[src/rtl/seg7_hex_encoder.sv]
// Active-low 7-segment pattern to hex encoder with a stability filter.
// Classifies each newly accepted stable pattern as digit, blank or illegal.
module seg7_hex_encoder #(
    parameter int unsigned STABLE_CYCLES = 4,
    parameter int unsigned ERR_W         = 8
) (
    input  logic             clk,
    input  logic             reset,
    input  logic [6:0]       seg_in,
    output logic [3:0]       hex_out,
    output logic             on_out,
    output logic             valid,
    output logic             err,
    output logic             change,
    output logic [ERR_W-1:0] err_count
);

    localparam int unsigned CNT_W = 8;
    localparam logic [CNT_W-1:0] CNT_MAX = CNT_W'(STABLE_CYCLES - 1);
    localparam logic [ERR_W-1:0] ERR_MAX = '1;
    localparam logic [6:0] SEG_BLANK = 7'h7F;

    logic [6:0]       sample;
    logic [CNT_W-1:0] cnt;
    logic [6:0]       accepted;

    logic [CNT_W-1:0] cnt_nxt_c;
    logic             accept_c;
    logic [3:0]       dec_hex_c;
    logic             dec_hit_c;
    logic             blank_c;

    // Run-length of identical samples; a full run of a new pattern is accepted once.
    always_comb begin
        cnt_nxt_c = '0;
        if (seg_in == sample) begin
            cnt_nxt_c = (cnt == CNT_MAX) ? cnt : cnt + CNT_W'(1);
        end
        accept_c = (cnt == CNT_MAX) && (sample != accepted);
    end

    // Inverse of the hex-to-segment decoder table.
    always_comb begin
        dec_hex_c = 4'h0;
        dec_hit_c = 1'b1;
        blank_c   = (sample == SEG_BLANK);
        case (sample)
            7'b1000000: dec_hex_c = 4'h0;
            7'b1111001: dec_hex_c = 4'h1;
            7'b0100100: dec_hex_c = 4'h2;
            7'b0110000: dec_hex_c = 4'h3;
            7'b0011001: dec_hex_c = 4'h4;
            7'b0010010: dec_hex_c = 4'h5;
            7'b0000010: dec_hex_c = 4'h6;
            7'b1111000: dec_hex_c = 4'h7;
            7'b0000000: dec_hex_c = 4'h8;
            7'b0010000: dec_hex_c = 4'h9;
            7'b0001000: dec_hex_c = 4'hA;
            7'b0000011: dec_hex_c = 4'hB;
            7'b1000110: dec_hex_c = 4'hC;
            7'b0100001: dec_hex_c = 4'hD;
            7'b0000110: dec_hex_c = 4'hE;
            7'b0001110: dec_hex_c = 4'hF;
            default:    dec_hit_c = 1'b0;
        endcase
    end

    always_ff @(posedge clk or posedge reset) begin
        if (reset) begin
            sample    <= SEG_BLANK;
            cnt       <= '0;
            accepted  <= SEG_BLANK;
            hex_out   <= 4'h0;
            on_out    <= 1'b0;
            valid     <= 1'b0;
            err       <= 1'b0;
            change    <= 1'b0;
            err_count <= '0;
        end else begin
            sample <= seg_in;
            cnt    <= cnt_nxt_c;
            change <= accept_c;
            if (accept_c) begin
                accepted <= sample;
                hex_out  <= dec_hex_c;
                on_out   <= dec_hit_c;
                valid    <= dec_hit_c | blank_c;
                err      <= ~(dec_hit_c | blank_c);
                // Each illegal episode is accepted exactly once, so count here.
                if (!(dec_hit_c | blank_c) && (err_count != ERR_MAX)) begin
                    err_count <= err_count + ERR_W'(1);
                end
            end
        end
    end

endmodule

[config.mk]
export PLATFORM = asap7
export DESIGN_NAME = seg7_hex_encoder
export DESIGN_NICKNAME = d
export VERILOG_FILES = /design/src/rtl/seg7_hex_encoder.sv
export SDC_FILE = /design/constraint.sdc
export NUM_CORES = 1
export LEC_CHECK = 0
export ABC_AREA = 1
export BUFFER_PORTS_ARGS = -buffer_cell BUFx2_ASAP7_75t_R
export CAP_MARGIN = 20
export CORE_ASPECT_RATIO = 1.75
export CORE_MARGIN = 1.5
export CORE_UTILIZATION = 30
export CORNER = BC
export CTS_BUF_LIST = BUFx16f_ASAP7_75t_R
export CTS_CLUSTER_SIZE = 28
export DETAILED_ROUTE_END_ITERATION = 8
export GPL_TIMING_DRIVEN = 0
export PLACE_DENSITY = 0.47
export SKIP_CTS_REPAIR_TIMING = 1
export SYNTH_ARGS = -nofsm -noshare
export SYNTH_HDL_FRONTEND = slang
export SYNTH_SLANG_ARGS = --single-unit
[constraint.sdc]
# times in ps, capacitances in fF
create_clock -name clk -period 220 [get_ports clk]
set_input_delay 44 -clock clk [delete_from_list [all_inputs] [get_ports clk]]
set_output_delay 44 -clock clk [all_outputs]
set_load 3 [all_outputs]
Word-level counts from Yosys, hierarchy flattened
Index checks and enable logic that the tools add are counted.
{"block": "word_totals", "regBits": 38, "latchBits": 0, "ramBits": 0, "mem_bits_ro": 0, "inputBits": 9, "out_inout_bits": 16, "word_cells": 44, "n_memories": 0}
{"block": "classes", "add_sub_neg": 2, "n_mul": 0, "div": 0, "n_lt_le_gt_ge": 0, "n_eq_ne": 21, "n_shift": 0, "mux": 4, "n_bitwise": 2, "reduce_logical": 6}
{"op": "one-hot mux 4 bit (15 select lines)", "count": 1}
{"op": "== test 7 bit (second input constant)", "count": 5}
{"op": "== test 7 x 5 -> 1 bit (second input constant)", "count": 3}
{"op": "== test 7 x 6 -> 1 bit (second input constant)", "count": 3}
{"op": "adder 8 x 1 -> 8 bit (second input constant)", "count": 2}
{"op": "two-way mux 8 bit", "count": 2}
{"op": "OR reduction 16 bit", "count": 1}
{"op": "== test 7 x 2 -> 1 bit (second input constant)", "count": 2}
{"op": "== test 7 x 4 -> 1 bit (second input constant)", "count": 2}
{"op": "== test 8 x 2 -> 1 bit (second input constant)", "count": 1}
{"op": "!= test 8 bit (second input constant)", "count": 1}
{"op": "== test 7 x 3 -> 1 bit (second input constant)", "count": 1}
{"op": "== test 7 bit", "count": 1}
{"op": "logical NOT 7 bit", "count": 1}
{"op": "!= test 7 bit", "count": 1}
{"op": "logical AND 1 bit", "count": 2}
{"op": "!= test 2 bit (second input constant)", "count": 1}
{"op": "AND reduction 2 bit", "count": 1}
{"op": "logical NOT 1 bit", "count": 1}
{"op": "two-way mux 1 bit", "count": 1}
{"op": "inverter 1 bit", "count": 1}
{"op": "OR 1 bit", "count": 1}

Logic depth before layout (Yosys ltp)
Gate-level depths: netlist (run 1).
{"block": "logic_depth", "word_depth": 7, "ltp_mapped": 12, "ltp_nobuf": 11}

Worst setup path after synthesis (run 1)
No wires, ideal clock.
{"block": "synth_path", "kind": "reg2reg", "startpoint": "reg err_count[0]", "endpoint": "reg err_count[5]", "setup_time_ps": 15.0, "arrival_ps": 193.3, "t_required_ps": 205.0, "slack_ps": 11.7, "stages_incl_launch_ff": 9, "n_path_buf": 0, "period_less_slack_ps": 208.3, "path_cell_list": "DFFASRHQNx1 > NOR2x1 > NAND2x1 > NOR2x1 > AND4x1 > AOI21x1 > INVx5 > OAI21x1 > NAND2x2"}
{"block": "synth_via", "elab_chain_len": 3, "elab_cells_between_ends": 4, "cone_classes": "add/sub: 1; eq/ne: 1; reduce/logical: 2"}
{"item": "start, declared", "line_no": "15", "source": "output logic [ERR_W-1:0] err_count"}
{"item": "start signal, assigned", "line_no": "91", "source": "err_count <= err_count + ERR_W'(1);"}
{"item": "parallel branches: the longest is 3 deep, another holds adder 8 x 1 -> 8 bit"}
Parallel ways; which one is timed is not known.
A chain may end at the register's enable or synchronous reset.

Final worst setup path (run 1)
{"block": "layout_path", "startpoint": "reg sample[0]", "endpoint": "reg err_count[1]"}
{"block": "layout_via", "elab_chain_len": 7, "elab_cells_between_ends": 25, "cone_classes": "eq/ne: 17; mux: 1; bitwise: 1; reduce/logical: 6"}
{"item": "start, declared", "line_no": "23", "source": "logic [6:0] sample;"}
{"item": "start signal, assigned", "line_no": "80", "source": "sample <= seg_in;"}
{"item": "== test 7 x 4 -> 1 bit (tied with other cells)", "line_no": "47", "source": "case (sample)"}
{"item": "OR reduction 16 bit (no line)"}
{"item": "two-way mux 1 bit", "line_no": "47"}
{"item": "OR 1 bit", "line_no": "90", "source": "if (!(dec_hit_c | blank_c) && (err_count != ERR_MAX)) begin"}
{"item": "logical NOT 1 bit", "line_no": "90"}
{"item": "logical AND 1 bit", "line_no": "90"}
{"item": "AND reduction 2 bit (no line) *"}
Every way passes the cells marked *; elsewhere a longest branch is shown, timed or not.

==> results of run 1 <==
## stage by stage
stage / util / setup WS [ps]
5_1_grt: 0.391 / -9.26
6_report: 0.391 / -2.26
2_1_floorplan: - / 11.7
3_5_place_dp: 0.363 / -4.96
3_3_place_gp: 0.359 / -4.50
4_1_cts: 0.377 / -6.83
## flip-flops by register name, summed over array words and instances, names as in the netlist
signal,cells
change,1
valid,1
cnt,8
on_out,1
hex_out,4
err,1
err_count,8
accepted,7
sample,7
## worst min-delay path by stage
stage	start	end	slack (ps)
final	seg_in[1]	sample[1]$_DFF_PP1_	13
after global routing	seg_in[0]	sample[0]$_DFF_PP1_	12
after CTS	seg_in[1]	sample[1]$_DFF_PP1_	11
after detailed placement	hex_out[0]$_DFFE_PP0P_	hex_out[0]$_DFFE_PP0P_	38
after global placement	hex_out[3]$_DFFE_PP0P_	hex_out[3]$_DFFE_PP0P_	38
after floorplan	seg_in[0]	sample[0]$_DFF_PP1_	34
## cells in the final DEF (no fill, tap or decap), types with 5 or more instances in the layout
cell	Yosys	layout
OAI21x1	13	13
NAND2x2	15	17
TIEHIx1	1	38
INVx1	34	35
AND3x1	10	10
NOR2x1	27	27
BUFx3	0	14
BUFx2	0	24
NAND2x1	21	19
XNOR2x2	6	6
AOI21x1	8	8
BUFx6f	8	10
NAND3x1	9	9
AND4x1	5	5
AO21x1	16	16
AND2x2	7	7
BUFx16f	0	5
INVx2	10	9
OA21x2	5	5
XOR2x2	10	10
DFFASRHQNx1	38	38
## power by group through the flow
stage / clock network (mW) / registers, mW / logic (mW)
floorplan: 0 / 0.160 / 0.0648
detailed placement: 0 / 0.160 / 0.0785
global route: 0.332 / 0.157 / 0.0905
finish: 0.319 / 0.157 / 0.0858
global placement: 0 / 0.160 / 0.0752
CTS: 0.326 / 0.157 / 0.0786
## area by class of cell
class / instances / area (µm²)
Inverter: 46 / 2.30
Tie cell: 38 / 1.66
Fill cell: 641 / 74.3
Timing Repair Buffer: 42 / 3.70
Buffer: 8 / 1.17
Multi-Input combinational cell: 170 / 19.6
Clock inverter: 3 / 0.160
Tap cell: 108 / 3.15
Clock buffer: 5 / 1.60
Sequential cell: 38 / 14.4
## synth_stat cells (5+ instances only)
cell / number
AND2x2: 7
AND3x1: 10
AND4x1: 5
AO21x1: 16
AOI21x1: 8
BUFx6f: 8
DFFASRHQNx1: 38
INVx1: 34
INVx2: 10
NAND2x1: 21
NAND2x2: 15
NAND3x1: 9
NOR2x1: 27
OA21x2: 5
OAI21x1: 13
XNOR2x2: 6
XOR2x2: 10
## kinds of logic (layout without fill, tap and decap cells)
family	Yosys count	in the layout	share of synthesized area
other	1	38	0.00117
AOI/OAI and AO/OA	44	44	0.125
and+or+nand+nor	106	106	0.309
xor gates and xnor gates	20	20	0.0875
buffers and inverters	54	104	0.0914
DFF	38	38	0.386
## worst register-to-register path, stage delays in order (launching register included)
cell,delay [ps]
DFFASRHQNx1,41
BUFx6f,17
BUFx6f,13
NAND2x2,8
NOR2x1,10
NAND2x1,9
NAND2x1,12
NOR2x1,13
NAND2x2,18
NOR2x2,15
NAND2x2,23
OAI21x1,17
NAND2x2,11
## per-layer routing
layer  part of all wire  vias to the layer above  track usage
M7                    0                        -            0
M1                    -                      947            -
M3                 0.59                       36        0.104
M4                0.030                       14       0.0122
M6                    0                        0            0
M2                 0.34                     1278       0.0760
M5                0.030                        0       0.0143
==> metrics, run 1 <==
status=complete, but fails checks; violated checks=negative setup slack; Total GRT Usage=0.0431; routability congestion estimate=0.506; critical path class=reg2reg; VDD IR max=4420 µV; Comb pwr share=0.153; Starting Density=0.306; routed length on M4=20 µm; clk root buf=BUFx16f; first-pass GRT wire length=1.12 mm; clock slew at reported path FFs=8 ps; Final Hold Viols=0; Reg-to-Reg Start=sample[0]$_DFF_PP1_; largest net degree at the start of global routing=15; MaxCap Viol Count=0; Tightest Pin Transition=87.1 ps; worst reg2reg setup slack=-2 ps; RSZ-0062 raised after global routing=true; Cell variety after synth=30; Final period util=1.01; largest cells by area after synthesis=DFFASRHQNx1 39%, NOR2x1 6.3%, NAND2x2 5.9%; Max Clock Skew=1.89 ps; Critical Path Source Type=flop; vias in the first global route=2264; crit path DAT=239 ps; synth warn=1; f_max=4.50 GHz; Antenna Nets Post-Route=0; Total Power Consumption=562 µW; asr flop ratio synth=1.00; DP HPWL=569 µm; crit-path max cell delay=41 ps; final-report max-slew violation count=0; CTS H-tree depth=2; io pins=25; count of nets after finishing=358; Yosys top cell area share=0.386; Seq/Total Area, Yosys=0.386; Die X-Extent=11.4 µm; M3 WL=402 µm; Mapped Cells=263; first-pass iteration count of the detailed router=2; antenna cell count=0; Required @ worst endpoint=237 ps; setup ws final=-2.26 ps; CP endpoint kind=flop; Clk pwr share=0.568; Routed WL per cell=1.48 µm; clock sink total=38; Cell Chain, Critical Path=BUFx6f, BUFx6f, NAND2x2, NOR2x1, NAND2x1, NAND2x1, NOR2x1, NAND2x2, NOR2x2, NAND2x2, OAI21x1, NAND2x2; Core ar.=122 µm²; crit path capture=err_count[1]$_DFFE_PP0P_; WP buf/inv=2; most used cell, CP=NAND2x2; Total Wirelength=677 µm; Synth Flop Type=DFFASRHQNx1; via/cell ratio=4.97; DRC viols=0; Area after DPL=44.3 µm²; CTS max path bufs=2; RR Endpoint=err_count[1]$_DFFE_PP0P_; Hold Crit Class=in2reg; setup_tns=-6.53 ps; Psw=160 µW; Die Area=203 µm²; Vias=2275; Port Buffer Count=24; Layout Area Growth over Synthesis=27.9%; Iter 0 DRT Violations=33; worst reg2reg path depth=12; CTS buffer count=5; design area=47.7 µm²; row count=54; synthesized area per cell=0.142 µm²; Rel. slew slack=0.728; Yosys top cell by area=DFFASRHQNx1; crit path launch=sample[0]$_DFF_PP1_; Die Y-Extent=17.8 µm; sw frac=0.285; worst hold slack=12.9 ps; LEAKAGE=26.3 nW; Finished Layout Cells=458; CTS tree=built; # setup viols final=4; fin crit period=222 ps; register share of total power=0.279; Cells after DPL=434; worst skew pair latency=32 ps; slowest stage cell, crit path=DFFASRHQNx1; hold path depth=1; share of cells above drive strength 1=0.340; Cell Area, Synth=37.3 µm²; CP Depth=12; delay-heaviest family, CP=simple AND/OR/NAND/NOR gates; M2 Wirelength=233 µm; pwr/cell area=11800 nW/µm²; Synth Register Bits=38; Pint=402 µW; GRT overflow=0; worst-path fanout max=8
No activity file was read; power rests on OpenSTA's default activity.
==> run 2, diff against run 1 <==
--- a/config.mk
+++ b/config.mk
@@ -5,11 +5,10 @@
 export SDC_FILE = /design/constraint.sdc
 export NUM_CORES = 1
 export LEC_CHECK = 0
-export ABC_AREA = 1
 export BUFFER_PORTS_ARGS = -buffer_cell BUFx2_ASAP7_75t_R
 export CAP_MARGIN = 20
 export CORE_ASPECT_RATIO = 1.75
-export CORE_MARGIN = 1.5
+export CORE_MARGIN = 2.5
 export CORE_UTILIZATION = 30
 export CORNER = BC
 export CTS_BUF_LIST = BUFx16f_ASAP7_75t_R
@@ -17,6 +16,7 @@
 export DETAILED_ROUTE_END_ITERATION = 8
 export GPL_TIMING_DRIVEN = 0
 export PLACE_DENSITY = 0.47
+export SETUP_SLACK_MARGIN = 50.0
 export SKIP_CTS_REPAIR_TIMING = 1
 export SYNTH_ARGS = -nofsm -noshare
 export SYNTH_HDL_FRONTEND = slang
==> run 2 against run 1 <==
The run still ends with negative setup slack unresolved. Combinational power decreased by 15%. Final cell count decreased by 14%. Sequential share of layout area increased by 4.2 points. Highest routed layer unchanged.
==> metrics, run 2 <==
Tightest Pin Transition=96.7 ps (+9.62 ps); critical path class=reg2reg; first-pass GRT wire length=1.01 mm (-10%); crit-path max cell delay=45 ps (+4 ps); Core ar.=101 µm² (-17%); Synth top cells by count=38 x DFFASRHQNx1, 25 x INVx1, 18 x OA21x2; clock slew at reported path FFs=8 ps (about the same); f_max=4.08 GHz (-9.4%); first-pass iteration count of the detailed router=3 (+1); Total GRT Usage=0.0335 (-0.00962); GRT overflow=0 (unchanged); worst reg2reg path depth=8 (-4); design area=42.0 µm² (-12%); CTS tree=built; largest net degree at the start of global routing=18 (+3); Die X-Extent=12.7 µm (+11%); Cell Chain, Critical Path=BUFx3, AND5x1, OA211x2, OR3x1, OR5x1, BUFx3, OR4x1, XNOR2x2; Critical Path Source Type=flop; fillcell total=549 (-14%); CTS H-tree depth=2 (unchanged); Layout Area Growth over Synthesis=34.4%; CP Depth=8 (-4); Starting Density=0.308 (+0.00185); largest cells by area after synthesis=DFFASRHQNx1 46%, XOR2x2 7.7%, OA21x2 5.9%; Cell Area, Synth=31.2 µm² (-16%); Cell variety after synth=32 (+6.7%); Port Buffer Count=24 (unchanged); Routed WL per cell=1.64 µm (+11%); vias in the first global route=1935 (-15%); VDD IR max=4780 µV (+8.0%); # setup viols final=14 (+10); slowest stage cell, crit path=DFFASRHQNx1; hold path depth=1 (unchanged); row count=49 (-9.3%); Yosys top cell area share=0.461 (+0.0755); Rel. slew slack=0.698 (-0.0301); M3 WL=367 µm (-8.7%); Antenna Nets Post-Route=0 (unchanged); Synth Flop Type=DFFASRHQNx1; Total Wirelength=648 µm (-4.3%); Final Hold Viols=0 (unchanged); clock sink total=38 (unchanged); DRC viols=0 (unchanged); fin crit period=245 ps (+23.1 ps); delay-heaviest family, CP=simple AND/OR/NAND/NOR gates; pwr/cell area=13200 nW/µm² (+12%); Mapped Cells=206 (-22%); final-report max-slew violation count=0 (unchanged); Hold Crit Class=in2reg; routability congestion estimate=0.516 (+1.9%); crit path DAT=263 ps (+24 ps); worst skew pair latency=32 ps (about the same); synth warn=1 (unchanged); setup ws final=-25.3 ps (-23.1 ps); clk root buf=BUFx16f; synthesized area per cell=0.152 µm² (+6.8%); CTS buffer count=5 (unchanged); antenna cell count=0 (unchanged); CTS max path bufs=2 (unchanged); Required @ worst endpoint=238 ps (about the same); via/cell ratio=5.28 (+6.3%); Die Area=235 µm² (+16%); Vias=2086 (-8.3%); Total Power Consumption=554 µW (-1.4%); Area after DPL=38.0 µm² (-14%); DP HPWL=506 µm (-11%); worst-path fanout max=10 (+2); LEAKAGE=23.1 nW (-12%); Max Clock Skew=2.54 ps (+0.645 ps); routed length on M4=42 µm (+110%); worst hold slack=12.9 ps (+0.0456 ps); Final period util=1.12 (+0.105); share of cells above drive strength 1=0.391 (+0.0506); io pins=25 (unchanged); WP buf/inv=2 (unchanged); RSZ-0062 raised after global routing=true; commonest non-fill, non-tap cells in the layout=38 x DFFASRHQNx1, 38 x TIEHIx1, 26 x BUFx2; Top Registers=cnt (8), err_count (8); Synth Register Bits=38 (unchanged); Die Y-Extent=18.5 µm (+4.2%); asr flop ratio synth=1.00 (unchanged); status=complete, but fails checks; Seq/Total Area, Yosys=0.461 (+0.0755); Yosys top cell by area=DFFASRHQNx1; Iter 0 DRT Violations=24 (-27%); MaxCap Viol Count=0 (unchanged); count of nets after finishing=305 (-15%); most used cell, CP=BUFx3; violated checks=negative setup slack; M2 Wirelength=212 µm (-9.0%); post-layout util=0.414 (+0.0225); setup_tns=-217 ps (-211 ps); worst reg2reg setup slack=-25 ps (-23 ps); CP endpoint kind=flop; count leader, synth=DFFASRHQNx1
run 2: cell count changes in the layout (fill, tap and decap cells not counted), sizes merged, moves of 5 or more:
| cell | previous run | this run |
|---|---|---|
| OAI21 | 13 | 4 |
| OA21 | 5 | 18 |
| OR3 | 1 | 12 |
| NOR2 | 30 | 6 |
| NAND3 | 9 | 0 |
| INV | 49 | 30 |
| XOR2 | 12 | 17 |
| AO21 | 16 | 4 |
| OR4 | 3 | 10 |
| AOI21 | 8 | 1 |
| BUF | 55 | 60 |
| NAND2 | 36 | 13 |
run 2: through the flow:
stage	setup slack [ps]	cells
floorplan	-15.8	243
global placement	-30.5	365
detailed placement	-30.9	367
CTS	-33.4	375
global route	-29.7	395
finish	-25.3	395
run 2: final timing paths:
path	startpoint	endpoint
max	sample[2]$_DFF_PP1_	err_count[5]$_DFFE_PP0P_
min in group asynchronous	reset	err_count[4]$_DFFE_PP0P_
max reg2reg	sample[2]$_DFF_PP1_	err_count[5]$_DFFE_PP0P_
min reg2reg	err$_DFFE_PP0P_	err$_DFFE_PP0P_
max in group asynchronous	reset	sample[4]$_DFF_PP1_
min	seg_in[4]	sample[4]$_DFF_PP1_
run 2: logic make-up (layout without fill, tap and decap cells):
group,Yosys count,after routing,share of synthesized area
simple gates,77,77,0.236
flops,38,38,0.461
buf+inv,36,90,0.0705
compound gates,30,30,0.104
xor+xnor,24,24,0.127
other cells,1,38,0.00140
run 2: power breakdown:
part / internal, mW / total, mW / switching (mW) / leakage, nW
Clock: 0.212 / 0.323 / 0.112 / 1.74
Sequential: 0.155 / 0.158 / 0.00254 / 3.91
Combinational: 0.0349 / 0.0727 / 0.0377 / 17.5
run 2: layout make-up:
type / instances / area, µm² / share of cell area
buffer: 9 / 1.14 / 0.0271
clock buffer: 5 / 1.60 / 0.0382
clock inverter: 3 / 0.190 / 0.00452
inverter: 27 / 1.34 / 0.0320
multi-input combinational: 131 / 14.7 / 0.349
sequential: 38 / 14.4 / 0.343
tap: 98 / 2.86 / 0.0681
tie: 38 / 1.66 / 0.0396
timing repair buffer: 46 / 4.11 / 0.0980
run 2: metal layers:
metal | share of wire | GRT usage | vias to the layer above
M7 | 0 | 0 | -
M6 | 0 | 0 | 0
M5 | 0.039 | 0.0157 | 0
M4 | 0.065 | 0.0116 | 16
M3 | 0.57 | 0.0765 | 73
M2 | 0.33 | 0.0575 | 1165
M1 | - | - | 832
==> run 3, diff against run 2 <==
--- a/config.mk
+++ b/config.mk
@@ -5,6 +5,7 @@
 export SDC_FILE = /design/constraint.sdc
 export NUM_CORES = 1
 export LEC_CHECK = 0
+export ABC_AREA = 1
 export BUFFER_PORTS_ARGS = -buffer_cell BUFx2_ASAP7_75t_R
 export CAP_MARGIN = 20
 export CORE_ASPECT_RATIO = 1.75
==> run 3 against run 2 <==
The run now ends clean. Register-to-register slack improved by 28 ps. Final cell count increased by 18%. Setup slack improved by 28 ps. Combinational power increased by 27%. Via count increased by 10%. Flip-flop and latch count unchanged. Clock skew about the same. Non-clock buffer count increased by 6. Global-route usage increased by 0.071 points. Die area increased by 13%. Largest power group unchanged.
==> metrics, run 3 (synthesis gave the netlist of run 1 again) <==
crit-path max cell delay=41 ps (-4 ps); LEAKAGE=28.8 nW (+24%); CP endpoint kind=flop; Final Hold Viols=0 (unchanged); routed length on M4=36 µm (-14%); Max Clock Skew=2.50 ps (-0.0382 ps); Finished Layout Cells=467 (+18%); Port Buffer Count=24 (unchanged); Top Registers=cnt (8), err_count (8); Vias=2297 (+10%); Starting Density=0.312 (+0.00392); crit path DAT=235 ps (-28 ps); antenna cell count=0 (unchanged); clock slew at reported path FFs=9 ps (about the same); slowest stage cell, crit path=DFFASRHQNx1; MaxCap Viol Count=0 (unchanged); Iter 0 DRT Violations=27 (+13%); status=finished, final reports clean; routability congestion estimate=0.504 (-2.2%); fin crit period=217 ps (-28.1 ps); Core ar.=120 µm² (+18%); f_max=4.60 GHz (+13%); first-pass GRT wire length=1.16 mm (+15%); Area after DPL=44.5 µm² (+17%); largest net degree at the start of global routing=17 (-1); RSZ-0062 raised after global routing=true; Cells after DPL=432 (+18%); GRT overflow=0 (unchanged); Cell Chain, Critical Path=BUFx6f, NAND2x2, NOR2x1, NAND2x1, NAND2x1, NOR2x1, NAND2x2, NOR2x2, NAND2x2, OAI21x1, NAND2x2; via/cell ratio=4.92 (-6.9%); final-report max-slew violation count=0 (unchanged); # setup viols final=0 (-14); Tightest Pin Transition=82.3 ps (-14.4 ps); Required @ worst endpoint=238 ps (about the same); row count=53 (+8.2%); Final period util=0.988 (-0.128); CTS tree=built; Die Area=265 µm² (+13%); Antenna Nets Post-Route=0 (unchanged); CTS buffer count=5 (unchanged); fillcell total=638 (+16%); first-pass iteration count of the detailed router=3 (unchanged); critical path class=reg2reg; Total Power Consumption=570 µW (+2.9%); worst hold slack=11.6 ps (-1.33 ps); io pins=25 (unchanged); vias in the first global route=2271 (+17%); VDD IR max=5870 µV (+23%); Die Y-Extent=19.8 µm (+6.8%); Layout Area Growth over Synthesis=32.3%; Die X-Extent=13.4 µm (+5.7%); CTS H-tree depth=2 (unchanged); count of nets after finishing=369 (+21%); CTS max path bufs=2 (unchanged); DRC viols=0 (unchanged); clock sink total=38 (unchanged); Total GRT Usage=0.0342 (+0.000713); worst-path fanout max=8 (-2); most used cell, CP=NAND2x2; Critical Path Source Type=flop; Hold Crit Class=in2reg; design area=49.4 µm² (+18%); share of cells above drive strength 1=0.391 (about the same); M2 Wirelength=246 µm (+16%); Total Wirelength=717 µm (+11%); clk root buf=BUFx16f; worst skew pair latency=33 ps (about the same); Sequential Area=14.4 µm² (unchanged); Multi-input gate area=19.9 µm² (+36%); Rel. slew slack=0.743 (+0.0450); commonest non-fill, non-tap cells in the layout=38 x DFFASRHQNx1, 38 x TIEHIx1, 30 x INVx1; pwr/cell area=11600 nW/µm² (-13%); M3 WL=415 µm (+13%); Routed WL per cell=1.54 µm (-6.4%); DP HPWL=592 µm (+17%)
run 3: cell count changes in the layout (fill, tap and decap cells not counted), moves of 7 or more:
cell / before / now
AO21x1: 4 / 16
AOI21x1: 1 / 8
INVx1: 22 / 30
NAND2x1: 11 / 18
NAND2x2: 2 / 18
NAND3x1: 0 / 8
NOR2x1: 5 / 25
OA21x2: 18 / 5
OAI21x1: 4 / 13
OR3x1: 11 / 1
OR4x1: 10 / 3
run 3: cell type report:
cell class | count | area share
inverter | 46 | 0.0496
timing repair buffer | 53 | 0.0995
multi-input combinational | 170 | 0.403
buffer | 8 | 0.0236
tap | 106 | 0.0626
tie | 38 | 0.0337
clock inverter | 3 | 0.00325
clock buffer | 5 | 0.0325
sequential | 38 | 0.292
run 3: routing by layer:
layer / share of wire / vias to the layer above / global-route usage
M3: 0.58 / 51 / 0.0801
M5: 0.025 / 0 / 0.0119
M4: 0.050 / 13 / 0.0124
M6: 0 / 0 / 0
M2: 0.34 / 1265 / 0.0596
M7: 0 / - / 0
M1: - / 968 / -
run 3: per-stage QoR:
stage,utilization,worst slack [ps],setup TNS [ps]
after floorplan,-,14.1,0
after global placement,0.367,-4.70,-29.9
after detailed placement,0.371,-5.74,-35.1
after CTS,0.386,-8.21,-51.3
after global routing,0.412,-7.42,-47.5
final,0.412,2.71,0
run 3: path summary, 6_finish.rpt:
check	cells after the start	slack, ps	to	from
max	11	3	err_count[5]$_DFFE_PP0P_	sample[3]$_DFF_PP1_
min	1	12	sample[6]$_DFF_PP1_	seg_in[6]
min in group asynchronous	2	28	err_count[4]$_DFFE_PP0P_	reset
max reg2reg	11	3	err_count[5]$_DFFE_PP0P_	sample[3]$_DFF_PP1_
min reg2reg	1	38	hex_out[3]$_DFFE_PP0P_	hex_out[3]$_DFFE_PP0P_
max in group asynchronous	4	111	sample[5]$_DFF_PP1_	reset
run 3: worst max-delay path, delay by kind of cell (launching register included):
| family | cells | cell delay [ps] |
|---|---|---|
| AND/OR/NAND/NOR | 9 | 123 |
| AO/OA/AOI/OAI | 1 | 14 |
| buffers and inverters | 1 | 18 |
| flip-flops | 1 | 41 |
run 3: where the power goes:
part / total [mW] / internal [mW] / switching, mW
Clock: 0.321 / 0.211 / 0.110
Combinational: 0.0926 / 0.0395 / 0.0531
Sequential: 0.157 / 0.156 / 0.00140
